### config.mk
export PLATFORM = asap7
export DESIGN_NAME = uart_tx_fifo
export DESIGN_NICKNAME = d
export VERILOG_FILES = /design/src/rtl/uart_tx_fifo.sv
export SDC_FILE = /design/constraint.sdc
export NUM_CORES = 1
export LEC_CHECK = 0
export ABC_AREA = 1
export BUFFER_PORTS_ARGS = -buffer_cell BUFx2_ASAP7_75t_R
export CORE_UTILIZATION = 30
export CORNER = TC
export CTS_CLUSTER_SIZE = 30
export DETAILED_ROUTE_END_ITERATION = 8
export HOLD_SLACK_MARGIN = 6.0
export PLACE_DENSITY_LB_ADDON = 0.1
export SYNTH_ARGS = -nofsm -noshare
export SYNTH_HDL_FRONTEND = slang
export SYNTH_SLANG_ARGS = --single-unit
### constraint.sdc
# times in ps, capacitances in fF
create_clock -name i_SysClock -period 393 [get_ports i_SysClock]
set_clock_uncertainty 10 [all_clocks]
set_input_delay 98.25 -clock i_SysClock [delete_from_list [all_inputs] [get_ports i_SysClock]]
set_output_delay 98.25 -clock i_SysClock [all_outputs]
set_load 5 [all_outputs]
### src/rtl/uart_tx_fifo.sv
// uart_tx_fifo: byte FIFO that feeds uart_tx one byte at a time, holding each until done
module uart_tx_fifo #(
  parameter int DEPTH_LOG2 = 4
) (
  input  logic                  i_SysClock,
  input  logic                  i_ResetN,
  input  logic                  i_WrValid,
  input  logic [7:0]            i_WrByte,
  output logic                  o_WrReady,
  output logic                  o_Overflow,
  output logic [DEPTH_LOG2:0]   o_Count,
  output logic                  o_Empty,
  output logic                  o_Full,
  output logic                  o_TxValid,
  output logic [7:0]            o_TxByte,
  input  logic                  i_TxDone
);
  localparam int DEPTH = 2 ** DEPTH_LOG2;
  typedef enum logic [1:0] {S_IDLE, S_SEND, S_GAP} state_t;
  state_t                state;
  logic [7:0]            mem [DEPTH];
  logic [DEPTH_LOG2-1:0] wr_ptr, rd_ptr;
  logic [DEPTH_LOG2:0]   count;
  logic                  wr, pop;
  assign o_Count   = count;
  assign o_Empty   = count == '0;
  assign o_Full    = count == (DEPTH_LOG2+1)'(DEPTH);
  assign o_WrReady = !o_Full;
  assign wr        = i_WrValid & o_WrReady;
  assign pop       = (state == S_SEND) & i_TxDone;
  always_ff @(posedge i_SysClock)
    if (i_ResetN && wr) mem[wr_ptr] <= i_WrByte;
  always_ff @(posedge i_SysClock) begin
    if (!i_ResetN) begin
      state      <= S_IDLE;
      wr_ptr     <= '0;
      rd_ptr     <= '0;
      count      <= '0;
      o_TxValid  <= 1'b0;
      o_TxByte   <= 8'h00;
      o_Overflow <= 1'b0;
    end else begin
      o_Overflow <= i_WrValid & o_Full;
      if (wr) wr_ptr <= wr_ptr + 1'b1;
      if (pop) rd_ptr <= rd_ptr + 1'b1;
      count <= count + (DEPTH_LOG2+1)'(wr) - (DEPTH_LOG2+1)'(pop);
      case (state)
        S_IDLE: if (count != '0) begin
          o_TxByte  <= mem[rd_ptr];
          o_TxValid <= 1'b1;
          state     <= S_SEND;
        end
        S_SEND: if (i_TxDone) begin
          o_TxValid <= 1'b0;
          state     <= S_GAP;
        end
        default: begin
          o_TxValid <= 1'b0;
          state     <= S_IDLE;
        end
      endcase
    end
  end
endmodule

### asap7_excerpts/config.mk
# From asap7/config.mk (excerpt)
# A value set with ?= is a default, which the design's own settings replace.
export DONT_USE_CELLS          = *x1p*_ASAP7* *xp*_ASAP7*
export DONT_USE_CELLS          += SDF* ICG*
export MIN_ROUTING_LAYER       ?= M2
export MIN_CLK_ROUTING_LAYER   ?= M4
export MAX_ROUTING_LAYER       ?= M7
### asap7_excerpts/tech.lef
# From asap7/lef/asap7_tech_1x_201209.lef (excerpt)
LAYER M2
  TYPE ROUTING ;
  DIRECTION HORIZONTAL ;
  WIDTH 0.018 ;
  PITCH 0.045 0.036 ;
END M2
LAYER M3
  TYPE ROUTING ;
  DIRECTION VERTICAL ;
  PITCH 0.036 ;
  WIDTH 0.018 ;
END M3
LAYER M4
  TYPE ROUTING ;
  DIRECTION HORIZONTAL ;
  PITCH 0.048 ;
  WIDTH 0.024 ;
END M4
LAYER M5
  TYPE ROUTING ;
  DIRECTION VERTICAL ;
  PITCH 0.048 ;
  WIDTH 0.024 ;
END M5
LAYER M6
  TYPE ROUTING ;
  DIRECTION HORIZONTAL ;
  PITCH 0.064 ;
  WIDTH 0.032 ;
END M6
LAYER M7
  TYPE ROUTING ;
  DIRECTION VERTICAL ;
  PITCH 0.064 ;
  WIDTH 0.032 ;
  TYPE ROUTING ;
  DIRECTION VERTICAL ;
END M7
# From asap7/lef/asap7sc7p5t_28_R_1x_220121a.lef (excerpt)
SITE asap7sc7p5t
  CLASS CORE ;
  SIZE 0.054 BY 0.270 ;
END asap7sc7p5t
### asap7_excerpts/setRC.tcl
# From asap7/setRC.tcl (excerpt)
# kohm/um and fF/um, for estimates until the routed wires are extracted.
set_layer_rc -layer M2 -resistance 4.62311E-02 -capacitance 1.84542E-01
set_layer_rc -layer M3 -resistance 3.63251E-02 -capacitance 1.53955E-01
set_layer_rc -layer M4 -resistance 2.03083E-02 -capacitance 1.89434E-01
set_layer_rc -layer M5 -resistance 1.93005E-02 -capacitance 1.71593E-01
set_layer_rc -layer M6 -resistance 1.18619E-02 -capacitance 1.76146E-01
set_layer_rc -layer M7 -resistance 1.25311E-02 -capacitance 1.47030E-01
set_wire_rc -signal -resistance 3.23151E-02 -capacitance 1.73323E-01
set_wire_rc -clock -resistance 5.13971E-02 -capacitance 1.44549E-01
### asap7_excerpts/cells.lib
/* An excerpt, not the whole library; the values are those that the flow read. It holds, for a
   selection of cell families, the type with the most instances after synthesis (run 1). It also
   covers part of the worst setup path after synthesis (run 1). Delay tables are given for some arcs
   of that path. Where several tables fit an arc's edges, the slowest sets its delay; tables that
   set no delay on this path are left out. The other tables are samples, cut to their first index
   points. All files have the units and conditions of the first. Other cells, attributes and tables
   are omitted. */
/* asap7/lib/NLDM/asap7sc7p5t_AO_RVT_TT_nldm_211120.lib.gz */
library (asap7sc7p5t_AO_RVT_TT_nldm_211120) {
  delay_model : table_lookup;
  capacitive_load_unit (1,ff);
  leakage_power_unit : "1pW";
  time_unit : "1ps";
  voltage_unit : "1V";
  input_threshold_pct_fall : 50;
  input_threshold_pct_rise : 50;
  nom_temperature : 25;
  nom_voltage : 0.7;
  output_threshold_pct_fall : 50;
  output_threshold_pct_rise : 50;
  slew_lower_threshold_pct_fall : 10;
  slew_lower_threshold_pct_rise : 10;
  slew_upper_threshold_pct_fall : 90;
  slew_upper_threshold_pct_rise : 90;
  operating_conditions (PVT_0P7V_25C) {
    process : 1;
    temperature : 25;
    voltage : 0.7;
  }
  cell (AOI21x1_ASAP7_75t_R) {
    area : 0.11664;
    leakage_power () {
      value : 126.959;
    }
    pin (Y) {
      direction : output;
      function : "(!A1 * !B) + (!A2 * !B)";
    }
    pin (A1) {
      direction : input;
      capacitance : 1.11252;
    }
    pin (A2) {
      direction : input;
      capacitance : 0.963289;
    }
    pin (B) {
      direction : input;
      capacitance : 1.13437;
    }
  }
}
/* asap7/lib/NLDM/asap7sc7p5t_INVBUF_RVT_TT_nldm_220122.lib.gz */
library (asap7sc7p5t_INVBUF_RVT_TT_nldm_211120) {
  cell (INVx1_ASAP7_75t_R) {
    area : 0.04374;
    leakage_power () {
      value : 51.1588;
    }
    pin (Y) {
      direction : output;
      function : "!A";
    }
    pin (A) {
      direction : input;
      capacitance : 0.619928;
    }
  }
}
/* asap7/lib/NLDM/asap7sc7p5t_OA_RVT_TT_nldm_211120.lib.gz */
library (asap7sc7p5t_OA_RVT_TT_nldm_211120) {
  lu_table_template (delay_template_7x7_x1) {
    variable_1 : input_net_transition;
    variable_2 : total_output_net_capacitance;
  }
  cell (OAI21x1_ASAP7_75t_R) {
    area : 0.11664;
    pin (Y) {
      direction : output;
      function : "(!A1 * !A2) + (!B)";
      timing () {
        related_pin : "A1";
        timing_sense : negative_unate;
        timing_type : combinational;
        cell_rise (delay_template_7x7_x1) {
          index_1 ("5, 10, 20, 40, 80, 160, 320");
          index_2 ("0.72, 1.44, 2.88, 5.76, 11.52, 23.04, 46.08");
          values ( \
            "10.3316, 13.1814, 18.8372, 30.0249, 52.3277, 96.8692, 185.869", \
            "11.8486, 14.727, 20.4185, 31.5702, 53.9106, 98.4307, 187.404", \
            "14.9952, 18.023, 23.7343, 34.8714, 57.1136, 101.681, 190.586", \
            "19.4931, 23.4895, 30.292, 41.7025, 63.7443, 108.134, 197.146", \
            "25.6414, 30.8957, 39.9554, 54.438, 77.4349, 121.961, 210.727", \
            "34.0132, 41.0289, 53.0984, 72.1754, 102.44, 149.52, 238.686", \
            "46.4748, 55.475, 71.1027, 96.6761, 136.315, 198.535, 293.891" \
          );
        }
      }
    }
    pin (A1) {
      direction : input;
      capacitance : 1.1124;
    }
    pin (A2) {
      direction : input;
      capacitance : 0.952497;
    }
    pin (B) {
      direction : input;
      capacitance : 1.25069;
    }
  }
}
/* asap7/lib/NLDM/asap7sc7p5t_SEQ_RVT_TT_nldm_220123.lib */
library (asap7sc7p5t_SEQ_RVT_TT_nldm_220123) {
  power_lut_template (passive_power_template_7x1) {
    variable_1 : input_transition_time;
  }
  cell (DFFHQNx1_ASAP7_75t_R) {
    area : 0.2916;
    leakage_power () {
      value : 229.737;
    }
    pin (QN) {
      direction : output;
      function : "IQN";
    }
    pin (CLK) {
      direction : input;
      capacitance : 0.474736;
      internal_power () {
        when : "(!D * !QN)";
        fall_power (passive_power_template_7x1) {
          index_1 ("5, 10");
          values ( \
            "0.573837, 0.570405" \
          );
        }
      }
    }
    pin (D) {
      direction : input;
      capacitance : 0.558822;
    }
    ff (IQN,IQNN) {
      clocked_on : "CLK";
      next_state : "!D";
    }
  }
}
/* asap7/lib/NLDM/asap7sc7p5t_SIMPLE_RVT_TT_nldm_211120.lib.gz */
library (asap7sc7p5t_SIMPLE_RVT_TT_nldm_211120) {
  lu_table_template (delay_template_7x7_x1) {
    variable_1 : input_net_transition;
    variable_2 : total_output_net_capacitance;
  }
  cell (FAx1_ASAP7_75t_R) {
    area : 0.20412;
    pin (CON) {
      direction : output;
      function : "(!A * !B) + (!A * !CI) + (!B * !CI)";
      timing () {
        related_pin : "CI";
        timing_sense : negative_unate;
        timing_type : combinational;
        when : "(!A * B)";
        cell_rise (delay_template_7x7_x1) {
          index_1 ("5, 10, 20, 40, 80, 160, 320");
          index_2 ("0.72, 1.44, 2.88, 5.76, 11.52, 23.04, 46.08");
          values ( \
            "18.5292, 24.3588, 35.7799, 58.4032, 103.493, 193.529, 373.62", \
            "20.0723, 25.8776, 37.3081, 60.1437, 105.255, 195.299, 375.353", \
            "23.0903, 28.9828, 40.3977, 63.193, 108.287, 198.24, 378.392", \
            "29.4827, 35.5839, 47.0042, 69.6555, 114.823, 204.723, 384.704", \
            "38.4409, 46.6601, 60.2238, 83.0802, 127.573, 217.715, 398.184", \
            "50.8361, 61.5532, 79.7082, 108.747, 155.583, 244.996, 424.536", \
            "67.4513, 81.5754, 105.874, 144.815, 205.82, 300.854, 479.231" \
          );
        }
      }
    }
    pin (SN) {
      direction : output;
      function : "(A * B * !CI) + (A * !B * CI) + (!A * B * CI) + (!A * !B * !CI)";
    }
    pin (A) {
      direction : input;
      capacitance : 1.82696;
    }
    pin (B) {
      direction : input;
      capacitance : 1.99671;
    }
    pin (CI) {
      direction : input;
      capacitance : 1.49446;
    }
  }
  cell (NOR2x1_ASAP7_75t_R) {
    area : 0.08748;
    leakage_power () {
      value : 82.0628;
    }
    pin (Y) {
      direction : output;
      function : "(!A * !B)";
    }
    pin (A) {
      direction : input;
      capacitance : 1.00136;
    }
    pin (B) {
      direction : input;
      capacitance : 1.01718;
    }
  }
}
# Use of the excerpt's cells after synthesis (run 1)
[synth_cell_usage] lib_cell="NOR2x1" n=276 total_area_um2=24.144
[synth_cell_usage] lib_cell="AOI21x1" n=187 total_area_um2=21.812
[synth_cell_usage] lib_cell="INVx1" n=158 total_area_um2=6.911
[synth_cell_usage] lib_cell="DFFHQNx1" n=152 total_area_um2=44.323
[synth_cell_usage] lib_cell="OAI21x1" n=20 total_area_um2=2.333
[synth_cell_usage] lib_cell="FAx1" n=1 total_area_um2=0.204
[synth_cell_usage] lib_cell="types not in the excerpt (17)" n=278 total_area_um2=28.096
[synth_cell_usage] lib_cell="all cells" n=1072 total_area_um2=127.823

# Slew, load and delay along the worst setup path after synthesis (run 1)
# Ideal clock, no wire load.
[synth_path_start] path_kind="register to register" launch_clk_at_ps=0.0
[synth_path_arcs] lib_cell="DFFHQNx1" pins="CLK to QN" edges="rise to fall" input_slew_ps=0.0 output_load_fF=2.16 arc_delay_ps=53.1
[synth_path_arcs] lib_cell="INVx1" pins="A to Y" edges="fall to rise" input_slew_ps=30.0 output_load_fF=5.59 arc_delay_ps=35.5
[synth_path_arcs] lib_cell="AND3x1" pins="A to Y" edges="rise to rise" input_slew_ps=53.2 output_load_fF=4.15 arc_delay_ps=48.7
[synth_path_arcs] lib_cell="INVx1" pins="A to Y" edges="rise to fall" input_slew_ps=42.2 output_load_fF=2.95 arc_delay_ps=25.3
[synth_path_arcs] lib_cell="NAND2x1" pins="A to Y" edges="fall to rise" input_slew_ps=28.7 output_load_fF=1.83 arc_delay_ps=23.3
[synth_path_arcs] lib_cell="INVx1" pins="A to Y" edges="rise to fall" input_slew_ps=27.4 output_load_fF=1.51 arc_delay_ps=15.3
[synth_path_arcs] lib_cell="OA21x2" pins="A1 to Y" edges="fall to fall" input_slew_ps=16.7 output_load_fF=1.49 arc_delay_ps=26.9
[synth_path_arcs] lib_cell="FAx1" pins="CI to CON" edges="fall to rise" input_slew_ps=11.8 output_load_fF=1.17 arc_delay_ps=24.3
[synth_path_arcs] lib_cell="INVx1" pins="A to Y" edges="rise to fall" input_slew_ps=46.4 output_load_fF=2.47 arc_delay_ps=23.9
[synth_path_arcs] lib_cell="NAND2x1" pins="A to Y" edges="fall to rise" input_slew_ps=26.9 output_load_fF=1.59 arc_delay_ps=21.7
[synth_path_arcs] lib_cell="NOR2x1" pins="B to Y" edges="rise to fall" input_slew_ps=24.3 output_load_fF=1.65 arc_delay_ps=16.6
[synth_path_arcs] lib_cell="OAI21x1" pins="A1 to Y" edges="fall to rise" input_slew_ps=27.9 output_load_fF=0.55 arc_delay_ps=16.0
[synth_path_arcs] lib_cell="AND3x1" pins="C to Y" edges="rise to rise" input_slew_ps=17.7 output_load_fF=0.56 arc_delay_ps=24.8
[synth_capture] t_arrival_ps=355.4 required_time_ps=362.7 setup_slack_ps=7.2

==> results of run 1 <==
## kinds of logic after synthesis
kind of cell	after synthesis	synth area share
AND/OR/NAND/NOR	414	0.2967
XOR/XNOR	1	0.001255
flip-flops	152	0.3468
adder cells (fa/ha/maj)	1	0.001597
AO/OA/AOI/OAI	273	0.2428
buffers and inverters	231	0.1109
## final cells by class
| type | instances | area, µm² | share of cell area |
|---|---|---|---|
| clock buffer | 32 | 5.161 | 0.03789 |
| inverter | 159 | 6.984 | 0.05127 |
| tap | 152 | 4.432 | 0.03254 |
| sequential | 152 | 44.34 | 0.3255 |
| multi-input combinational | 689 | 69.33 | 0.5090 |
| timing repair buffer | 65 | 5.963 | 0.04378 |
## synth_stat cells
library cell  number  area, µm²
BUFx3              5     0.4374
NOR2x1           276      24.14
AO21x1            44      3.849
AOI21x1          187      21.81
OA21x2             5     0.5103
DFFHQNx1         152      44.32
INVx2              1    0.05832
AND2x2            20      1.750
BUFx5              8     0.9331
NOR2x2             4     0.5832
OAI21x1           20      2.333
NAND3x1            5     0.8019
INVx1            158      6.911
NAND2x2           19      2.770
BUFx2             38      2.770
OR3x1              2     0.1750
BUFx6f            21      3.062
XOR2x2             1     0.1604
NAND2x1           75      6.561
AOI22x1           16      2.333
AOI221x1           1     0.2041
AND3x1            13      1.137
FAx1               1     0.2041
## power groups by stage
stage               clock network (W)  registers (W)  logic, W
floorplan                           0       0.000656  0.000429
global placement                    0       0.000659  0.000508
detailed placement                  0       0.000659  0.000509
CTS                          0.000442       0.000643  0.000511
global route                 0.000457       0.000646  0.000534
finish                       0.000433       0.000643  0.000504
## flip-flops by register name, indices dropped and copies added, names as in the netlist
register    count
mem           128
o_TxByte        8
o_Count         5
rd_ptr          4
wr_ptr          4
state           2
o_Overflow      1
## worst max path at each step
stage                    start         end  slack (ps)  cells after the start
floorplan             state[0]  o_Count[4]           7                     12
global placement      i_TxDone  o_Count[4]           7                     12
detailed placement    i_TxDone  o_Count[4]           5                     12
CTS                 o_Count[2]      o_Full          10                      5
global route        o_Count[2]      o_Full           1                      5
finish              o_Count[2]      o_Full          18                      5
## worst max-delay path, delay by kind of cell (launching register included)
family | cells | cell delay, ps
flip-flops | 1 | 67
AND/OR/NAND/NOR | 3 | 71
buffers and inverters | 2 | 39
## metal layers
| metal | track usage | vias to the layer above |
|---|---|---|
| M7 | 0 | - |
| M6 | 0 | 0 |
| M5 | 0.01771 | 0 |
| M4 | 0.01439 | 41 |
| M3 | 0.1479 | 190 |
| M2 | 0.1814 | 4567 |
| M1 | - | 3329 |
## stage by stage
step	utilization	worst slack, ps
after floorplan	-	7.238
after global placement	0.3104	6.882
after detailed placement	0.3104	5.051
after CTS	0.3226	9.643
after global routing	0.3226	1.014
final	0.3226	18.20
==> flow_summary_export.csv, run 1 <==
group,metric,value,unit
worst_setup_path,critical_path_class,"reg2out",
place,placed_cells,1217,
global_routing,grt_pass1_vias,7445,
yosys,synth_fp_nets,1085,
timing,slew_headroom,0.4756,
route,wl_m2,1421,µm
pwr,finalPower,0.001580,W
die,core_area,422.2,µm²
cts,cts_tree,"done",
layout,layout_common_cells,"NOR2x1, AOI21x1, INVx1, DFFHQNx1, NAND2x1",
timing,period_needed,374.8,ps
worst_setup_path,worstPathArrival,267,ps
pwr,peakVddDrop,2707,µV
route,totalWireLength,3038,µm
timing,setup_viol,0,
route,dr_total_vias,8127,
layout,final_area,136.2,µm²
layout,area_growth_syn_to_layout,6.558,%
timing,tns,0,ps
yosys,yosysSeqAreaShare,0.3468,
place,hpwl,1988,µm
global_routing,grt_pass1_wl,4510,µm
timing,hold-worst-slack,27.18,ps
worst_setup_path,end_kind,"output pin",
cts,ctsHoldBuffers,0,
global_routing,grt_overflow,0,
pwr,power_density,11600,nW/µm²
route,drc,0,
die,row_count,76,
worst_setup_path,cp-start-kind,"flip-flop",
yosys,postSynthAreaPerCell,0.1192,µm²
hold_path,hold_class,"in2reg",
cts,cts_setup_buffers,0,
route,wl_per_cell,2.432,µm
job,maxCapViolations,0,
hold_path,holdPathEnd,"state[0]",
timing,rsz0062_at_grt,"no",
route,route.m4.wl,95,µm
hold_path,whs_path_depth,3,
place,routabilityCongestion,0.5526,
worst_setup_path,r2r-end,"o_Count[4]",
pwr,clkPwrFrac,0.274,
run_status,status,"finished, final reports clean",
timing,fin_crit_sh,0.9537,
worst_setup_path,path_cells,"NAND2x2 > NOR2x2 > NAND2x2 > INVx1 > BUFx2",
cts,clock_sinks,152,
worst_setup_path,reg2reg_from,"state[0]",
cts,cts_root_buffer,"BUFx4",
die,die_area,512.6,µm²
hold_path,min_from,"i_TxDone",
worst_setup_path,crit_fanout,7,
yosys,synth_area,127.8,µm²
timing,report.final.slew_viol_count,0,
route,dr.first_iter.drc_count,64,
worst_setup_path,critPathMaxStageDelay,67,ps
route,first_pass_iters,3,
place,dpl_cell_area,131.0,µm²
route,wl_m3,1469,µm
timing,worst_slew_pin_slew,167.8,ps
worst_setup_path,required,285,ps
worst_setup_path,slowest_stage,"DFFHQNx1",
pwr,p_sw,0.0005373,W
layout,fin_cells,1249,
global_routing,grt_max_degree,39,
pwr,power_frac_seq,0.407,
yosys,ys_warn_count,1,
yosys,netlist_instances,1072,
layout,fillers,2086,
worst_setup_path,ff2ff_setup_slack,45,ps
cts,clockBufferDepth,2,
timing,finalHoldViolCount,0,
yosys,ys_seq_elements,152,
worst_setup_path,reg2reg_depth,12,
layout,drive_gt1_frac,0.1358,
timing,fmax,2.668,GHz
pwr,intPower,0.001042,W
cts,cts_max_level,4,
layout,layout_commonest_cell,"NOR2x1",
cts,ctsResizeCount,0,
pwr,power_frac_comb,0.319,
cts,clk_latency,91,ps
cts,cts_buffers,17,
layout,diodes,0,
place,portBuffers,29,
die,die_y,22.64,µm
route,viasPerCell,6.507,
die,die_x,22.64,µm
route,antenna_left,0,
route,top_layer,"M5",
worst_setup_path,critPathMostFrequentCell,"NAND2x2",
yosys,yosysUniqueCellTypes,23,
pwr,switching_share,0.3401,
pwr,cellLeakagePower,121.0,nW
global_routing,grt.total_usage,0.07436,
die,initial_utilization,0.3028,
layout,layout.nets,1097,
cts,path_clk_slew,16,ps
die,ios,30,
Power figures use the tool's default switching activity.
==> inputs of run 2 (changes only) <==
Settings changed: CORE_UTILIZATION 30 to 63.
==> run 2 against run 1 <==
Critical path type unchanged. Largest cell class unchanged. Clock power grew 17%. Worst setup slack gained 2.8 ps. Highest routed layer unchanged. Sequential cell count is the same. Global-route usage grew 4.0 points. Register-to-register slack lost 11 ps. Utilization grew 36 points. Routed wire length shrank 21%. Die area shrank 49%. Sequential power is essentially flat. First-iteration DRC count grew 70%. Non-clock buffer count shrank 4. Worst hold slack gained 3.9 ps.
==> flow_summary_export.csv, run 2 (synthesis gave the netlist of run 1 again) <==
group,metric,value,unit
run_status,status,"finished, final reports clean",
layout,diodes,0,
route,totalWireLength,2390,µm
global_routing,grt_overflow,0,
die,ios,30,
layout,layout.nets,1093,
route,viasPerCell,6.865,
global_routing,grt-busiest-layer,"M2",
route,drc,0,
cts,ctsHoldBuffers,0,
timing,slew_headroom,0.3840,
layout,layout_commonest_cell,"NOR2x1",
route,wl_per_cell,1.997,µm
die,row_count,52,
worst_setup_path,slowest_stage,"DFFHQNx1",
place,routabilityCongestion,0.5491,
cts,clockBufferDepth,2,
route,dr.first_iter.drc_count,109,
route,antenna_left,0,
timing,fin_crit_sh,0.9465,
timing,period_needed,372.0,ps
timing,hold-worst-slack,31.06,ps
place,pre_cts_ws,5.164,ps
layout,area_growth_syn_to_layout,5.965,%
timing,finalHoldViolCount,0,
worst_setup_path,end_kind,"output pin",
job,maxCapViolations,0,
worst_setup_path,critical_path_class,"reg2out",
timing,worst_slew_pin_slew,197.1,ps
worst_setup_path,cp_num_buf_inv,2,
timing,fmax,2.688,GHz
global_routing,grt_pass1_vias,7487,
worst_setup_path,r2r-end,"o_Count[4]",
timing,report.final.slew_viol_count,0,
worst_setup_path,crit_fanout,7,
timing,rsz0062_at_grt,"no",
cts,cts_setup_buffers,0,
worst_setup_path,cp-start-kind,"flip-flop",
cts,clk_latency,91,ps
cts,cts_root_buffer,"BUFx4",
timing,fin_ws,21.04,ps
pwr,peakVddDrop,4068,µV
timing,setup_viol,0,
global_routing,grtUsagem4,0.02600,
worst_setup_path,reg2reg_depth,11,
die,core_area,199.4,µm²
worst_setup_path,path_cells,"NAND2x2 > NOR2x2 > NAND2x2 > INVx1 > BUFx2",
global_routing,grt_pass1_wl,3765,µm
route,dr_total_vias,8218,
layout,layout_common_cells,"NOR2x1, AOI21x1, INVx1, DFFHQNx1, NAND2x1",
die,die_area,263.9,µm²
layout,top_register,"mem",
cts,cts_buffers,17,
worst_setup_path,critPathMaxStageDelay,67,ps
cts,ctsResizeCount,0,
place,hpwl,1603,µm
layout,largest_register_ff_count,128,
worst_setup_path,cp_num_cells,5,
layout,drive_gt1_frac,0.1327,
cts,cts_tree,"done",
global_routing,grtUsagem3,0.2335,
pwr,power_density,12160,nW/µm²
global_routing,grt_use_m2,0.2734,
worst_setup_path,ff2ff_setup_slack,34,ps
worst_setup_path,worstPathArrival,264,ps
worst_setup_path,reg2reg_from,"o_Count[2]",
timing,tns,0,ps
cts,cts_max_level,4,
global_routing,grt.total_usage,0.1142,
global_routing,grt_max_degree,39,
die,die_y,16.24,µm
hold_path,holdPathEnd,"state[0]",
die,initial_utilization,0.6411,
hold_path,min_from,"i_TxDone",
hold_path,whs_path_depth,3,
cts,clock_sinks,152,
pwr,cellLeakagePower,122.1,nW
layout,final_core_util,0.6793,
hold_path,hold_class,"in2reg",
worst_setup_path,required,285,ps
die,die_x,16.24,µm
worst_setup_path,critPathMostFrequentCell,"NAND2x2",
route,first_pass_iters,3,
place,portBuffers,29,
cts,path_clk_slew,17,ps
worst_setup_path,crit_family,"simple AND/OR/NAND/NOR gates",
-- run 2: cell count changes in the layout (fill, tap and decap cells not counted), sizes merged --
| cell | previous run | this run |
|---|---|---|
| BUF | 97 | 88 |
| INV | 159 | 164 |
-- run 2: per-stage QoR --
| step | total power, W | std cells | instance area (µm²) |
|---|---|---|---|
| after global placement | 0.001155 | 1165 | 129.2 |
| after global routing | 0.001692 | 1197 | 135.4 |
| after CTS | 0.001650 | 1197 | 135.4 |
| after detailed placement | 0.001158 | 1165 | 129.2 |
| after floorplan | 0.001085 | 1072 | 127.8 |
| final | 0.001647 | 1197 | 135.4 |
-- run 2: area by class of cell --
| type | instances | area [µm²] |
|---|---|---|
| Clock buffer | 27 | 5.847 |
| Timing Repair Buffer | 61 | 5.497 |
| Multi-Input combinational cell | 689 | 69.33 |
| Fill cell | 1086 | 63.95 |
| Sequential cell | 152 | 44.34 |
| Tap cell | 104 | 3.033 |
| Clock inverter | 5 | 0.4228 |
| Inverter | 159 | 6.984 |
-- run 2: layer usage --
metal,vias up,routed length (µm),part of all wire
M7,-,0,0
M6,0,0,0
M5,0,31,0.013
M4,34,188,0.079
M3,369,1203,0.50
M2,4494,967,0.40
M1,3321,-,-
-- run 2: worst min-delay path, cell delays in order --
cell and delay (ps):
BUFx2 14, OR3x1 17, AOI21x1 10
-- run 2: worst max-delay path by stage --
stage	startpoint	end
floorplan	state[0]	o_Count[4]
global placement	i_TxDone	o_Count[4]
detailed placement	i_TxDone	o_Count[4]
CTS	o_Count[2]	o_Full
global route	o_Count[2]	o_Full
finish	o_Count[2]	o_Full
-- run 2: power breakdown --
part           switching (W)  leakage (nW)  internal, W
clock               0.000188          9.34     0.000318
sequential         0.0000349          33.8     0.000607
combinational       0.000321          79.0     0.000179
==> inputs of run 3 (changes only) <==
Settings changed: CORE_UTILIZATION 63 to 67.
Clock period 393 ps to 460 ps, I/O delays scaled along.
==> run 3 against run 2 <==
Largest cell class unchanged. Worst hold slack gained 17 ps. Combinational power shrank 18%. First-iteration DRC count grew 42%. Critical path type unchanged. Utilization grew 3.7 points. Critical path depth is the same. Clock-buffer cell count is the same. Worst setup slack gained 33 ps. Final cell count shrank 1.4%.
==> flow_summary_export.csv, run 3 (synthesis gave the netlist of run 1 again) <==
group,metric,value,unit
route,wl_m3,1190,µm
timing,worst_slew_pin_slew,189.6,ps
timing,finalHoldViolCount,0,
pwr,intPower,0.0008928,W
pwr,power_frac_comb,0.306,
layout,layout.nets,1081,
global_routing,grt_overflow,0,
route,dr_total_vias,8263,
timing,rsz0062_at_grt,"no",
layout,top_register,"mem",
worst_setup_path,cp-start-kind,"flip-flop",
layout,drive_gt1_frac,0.1222,
timing,slew_headroom,0.4074,
route,wl_per_cell,2.018,µm
worst_setup_path,required,335,ps
global_routing,grt.total_usage,0.1209,
worst_setup_path,worstPathArrival,281,ps
worst_setup_path,crit_fanout,7,
cts,cts_tree,"done",
place,routabilityCongestion,0.5628,
layout,layout_commonest_cell,"NOR2x1",
cts,cts_root_buffer,"BUFx4",
die,die_y,15.81,µm
timing,setup_viol,0,
cts,ctsResizeCount,0,
place,hpwl,1590,µm
worst_setup_path,reg2reg_from,"o_Count[1]",
run_status,status,"finished, final reports clean",
die,die_x,15.81,µm
die,die_area,250.0,µm²
pwr,power_frac_seq,0.414,
die,core_area,185.9,µm²
timing,report.final.slew_viol_count,0,
route,viasPerCell,7.003,
layout,area_growth_syn_to_layout,4.209,%
cts,cts_setup_buffers,0,
timing,fmax,2.461,GHz
worst_setup_path,reg2reg_depth,11,
route,totalWireLength,2381,µm
pwr,cellLeakagePower,117.8,nW
route,wl_m2,924,µm
hold_path,hold_class,"in2reg",
timing,tns,0,ps
global_routing,grt_pass1_vias,7470,
worst_setup_path,r2r-end,"o_Count[4]",
pwr,finalPower,0.001345,W
place,portBuffers,29,
route,antenna_left,0,
timing,fin_crit_sh,0.8833,
layout,largest_register_ff_count,128,
pwr,clkPwrFrac,0.281,
layout,final_core_util,0.7165,
cts,cts_buffers,17,
die,initial_utilization,0.6876,
pwr,switching_share,0.3364,
cts,clk_latency,84,ps
route,drc,0,
route,route.m4.wl,228,µm
layout,layout_common_cells,"NOR2x1, AOI21x1, INVx1, DFFHQNx1, NAND2x1",
layout,diodes,0,
cts,cts_max_level,4,
timing,period_needed,406.3,ps
pwr,p_sw,0.0004526,W
pwr,power_density,10100,nW/µm²
cts,clockBufferDepth,2,
worst_setup_path,startpoint,"o_Count[1]",
worst_setup_path,end_kind,"output pin",
job,maxCapViolations,0,
global_routing,grt_pass1_wl,3789,µm
worst_setup_path,critical_path_class,"reg2out",
route,dr.first_iter.drc_count,155,
worst_setup_path,ff2ff_setup_slack,79,ps
cts,path_clk_slew,16,ps
cts,clock_sinks,152,
die,ios,30,
pwr,peakVddDrop,3280,µV
global_routing,grt_max_degree,37,
die,row_count,50,
route,first_pass_iters,3,
cts,ctsHoldBuffers,0,
worst_setup_path,endpoint,"o_Full",
[run 3: changes by cell type in the layout (fill, tap and decap cells not counted), sizes merged]
cell and change:
BUF -12, INV -1
[run 3: routing by layer]
| layer | vias up | GRT usage | part of all wire |
|---|---|---|---|
| M6 | 0 | 0 | 0 |
| M4 | 44 | 0.02163 | 0.096 |
| M2 | 4515 | 0.2941 | 0.39 |
| M1 | 3296 | - | - |
| M5 | 0 | 0.02445 | 0.016 |
| M7 | - | 0 | 0 |
| M3 | 408 | 0.2466 | 0.50 |
[run 3: layout make-up]
class / count / area, µm²
Multi-Input combinational cell: 689 / 69.33
Fill cell: 1059 / 52.69
Sequential cell: 152 / 44.34
Inverter: 159 / 6.984
Clock buffer: 27 / 5.074
Timing Repair Buffer: 49 / 4.272
Tap cell: 100 / 2.916
Clock inverter: 4 / 0.2916
[run 3: power by group through the flow]
stage | logic [W] | clock network, W | registers (W)
6_report | 0.000411 | 0.000378 | 0.000557
4_1_cts | 0.000413 | 0.000379 | 0.000557
3_5_place_dp | 0.000411 | 0 | 0.000570
5_1_grt | 0.000433 | 0.000391 | 0.000559
3_3_place_gp | 0.000406 | 0 | 0.000569
2_1_floorplan | 0.000367 | 0 | 0.000560
[run 3: critical path: stages, from the launching register on]
cell,delay (ps)
DFFHQNx1,76
NAND2x2,30
NOR2x2,25
NAND2x2,24
INVx1,11
BUFx2,28
[run 3: worst min path at each step]
stage          startpoint          to  depth (start not counted)
2_1_floorplan   mem[3][2]   mem[3][2]                          3
3_3_place_gp    mem[3][3]   mem[3][3]                          3
3_5_place_dp   mem[11][6]  mem[11][6]                          3
4_1_cts          i_TxDone    state[0]                          3
5_1_grt          i_TxDone    state[0]                          3
6_report         i_TxDone    state[0]                          3
[run 3: through the flow]
step                setup slack, ps  instance area (µm²)  std cells  hold slack, ps
global route                  42.56                133.2       1180           43.90
floorplan                     58.83                127.8       1072           53.47
detailed placement            50.36                127.8       1149           55.65
finish                        53.69                133.2       1180           47.89
CTS                           52.27                133.2       1180           46.03
global placement              54.66                127.8       1149           54.65
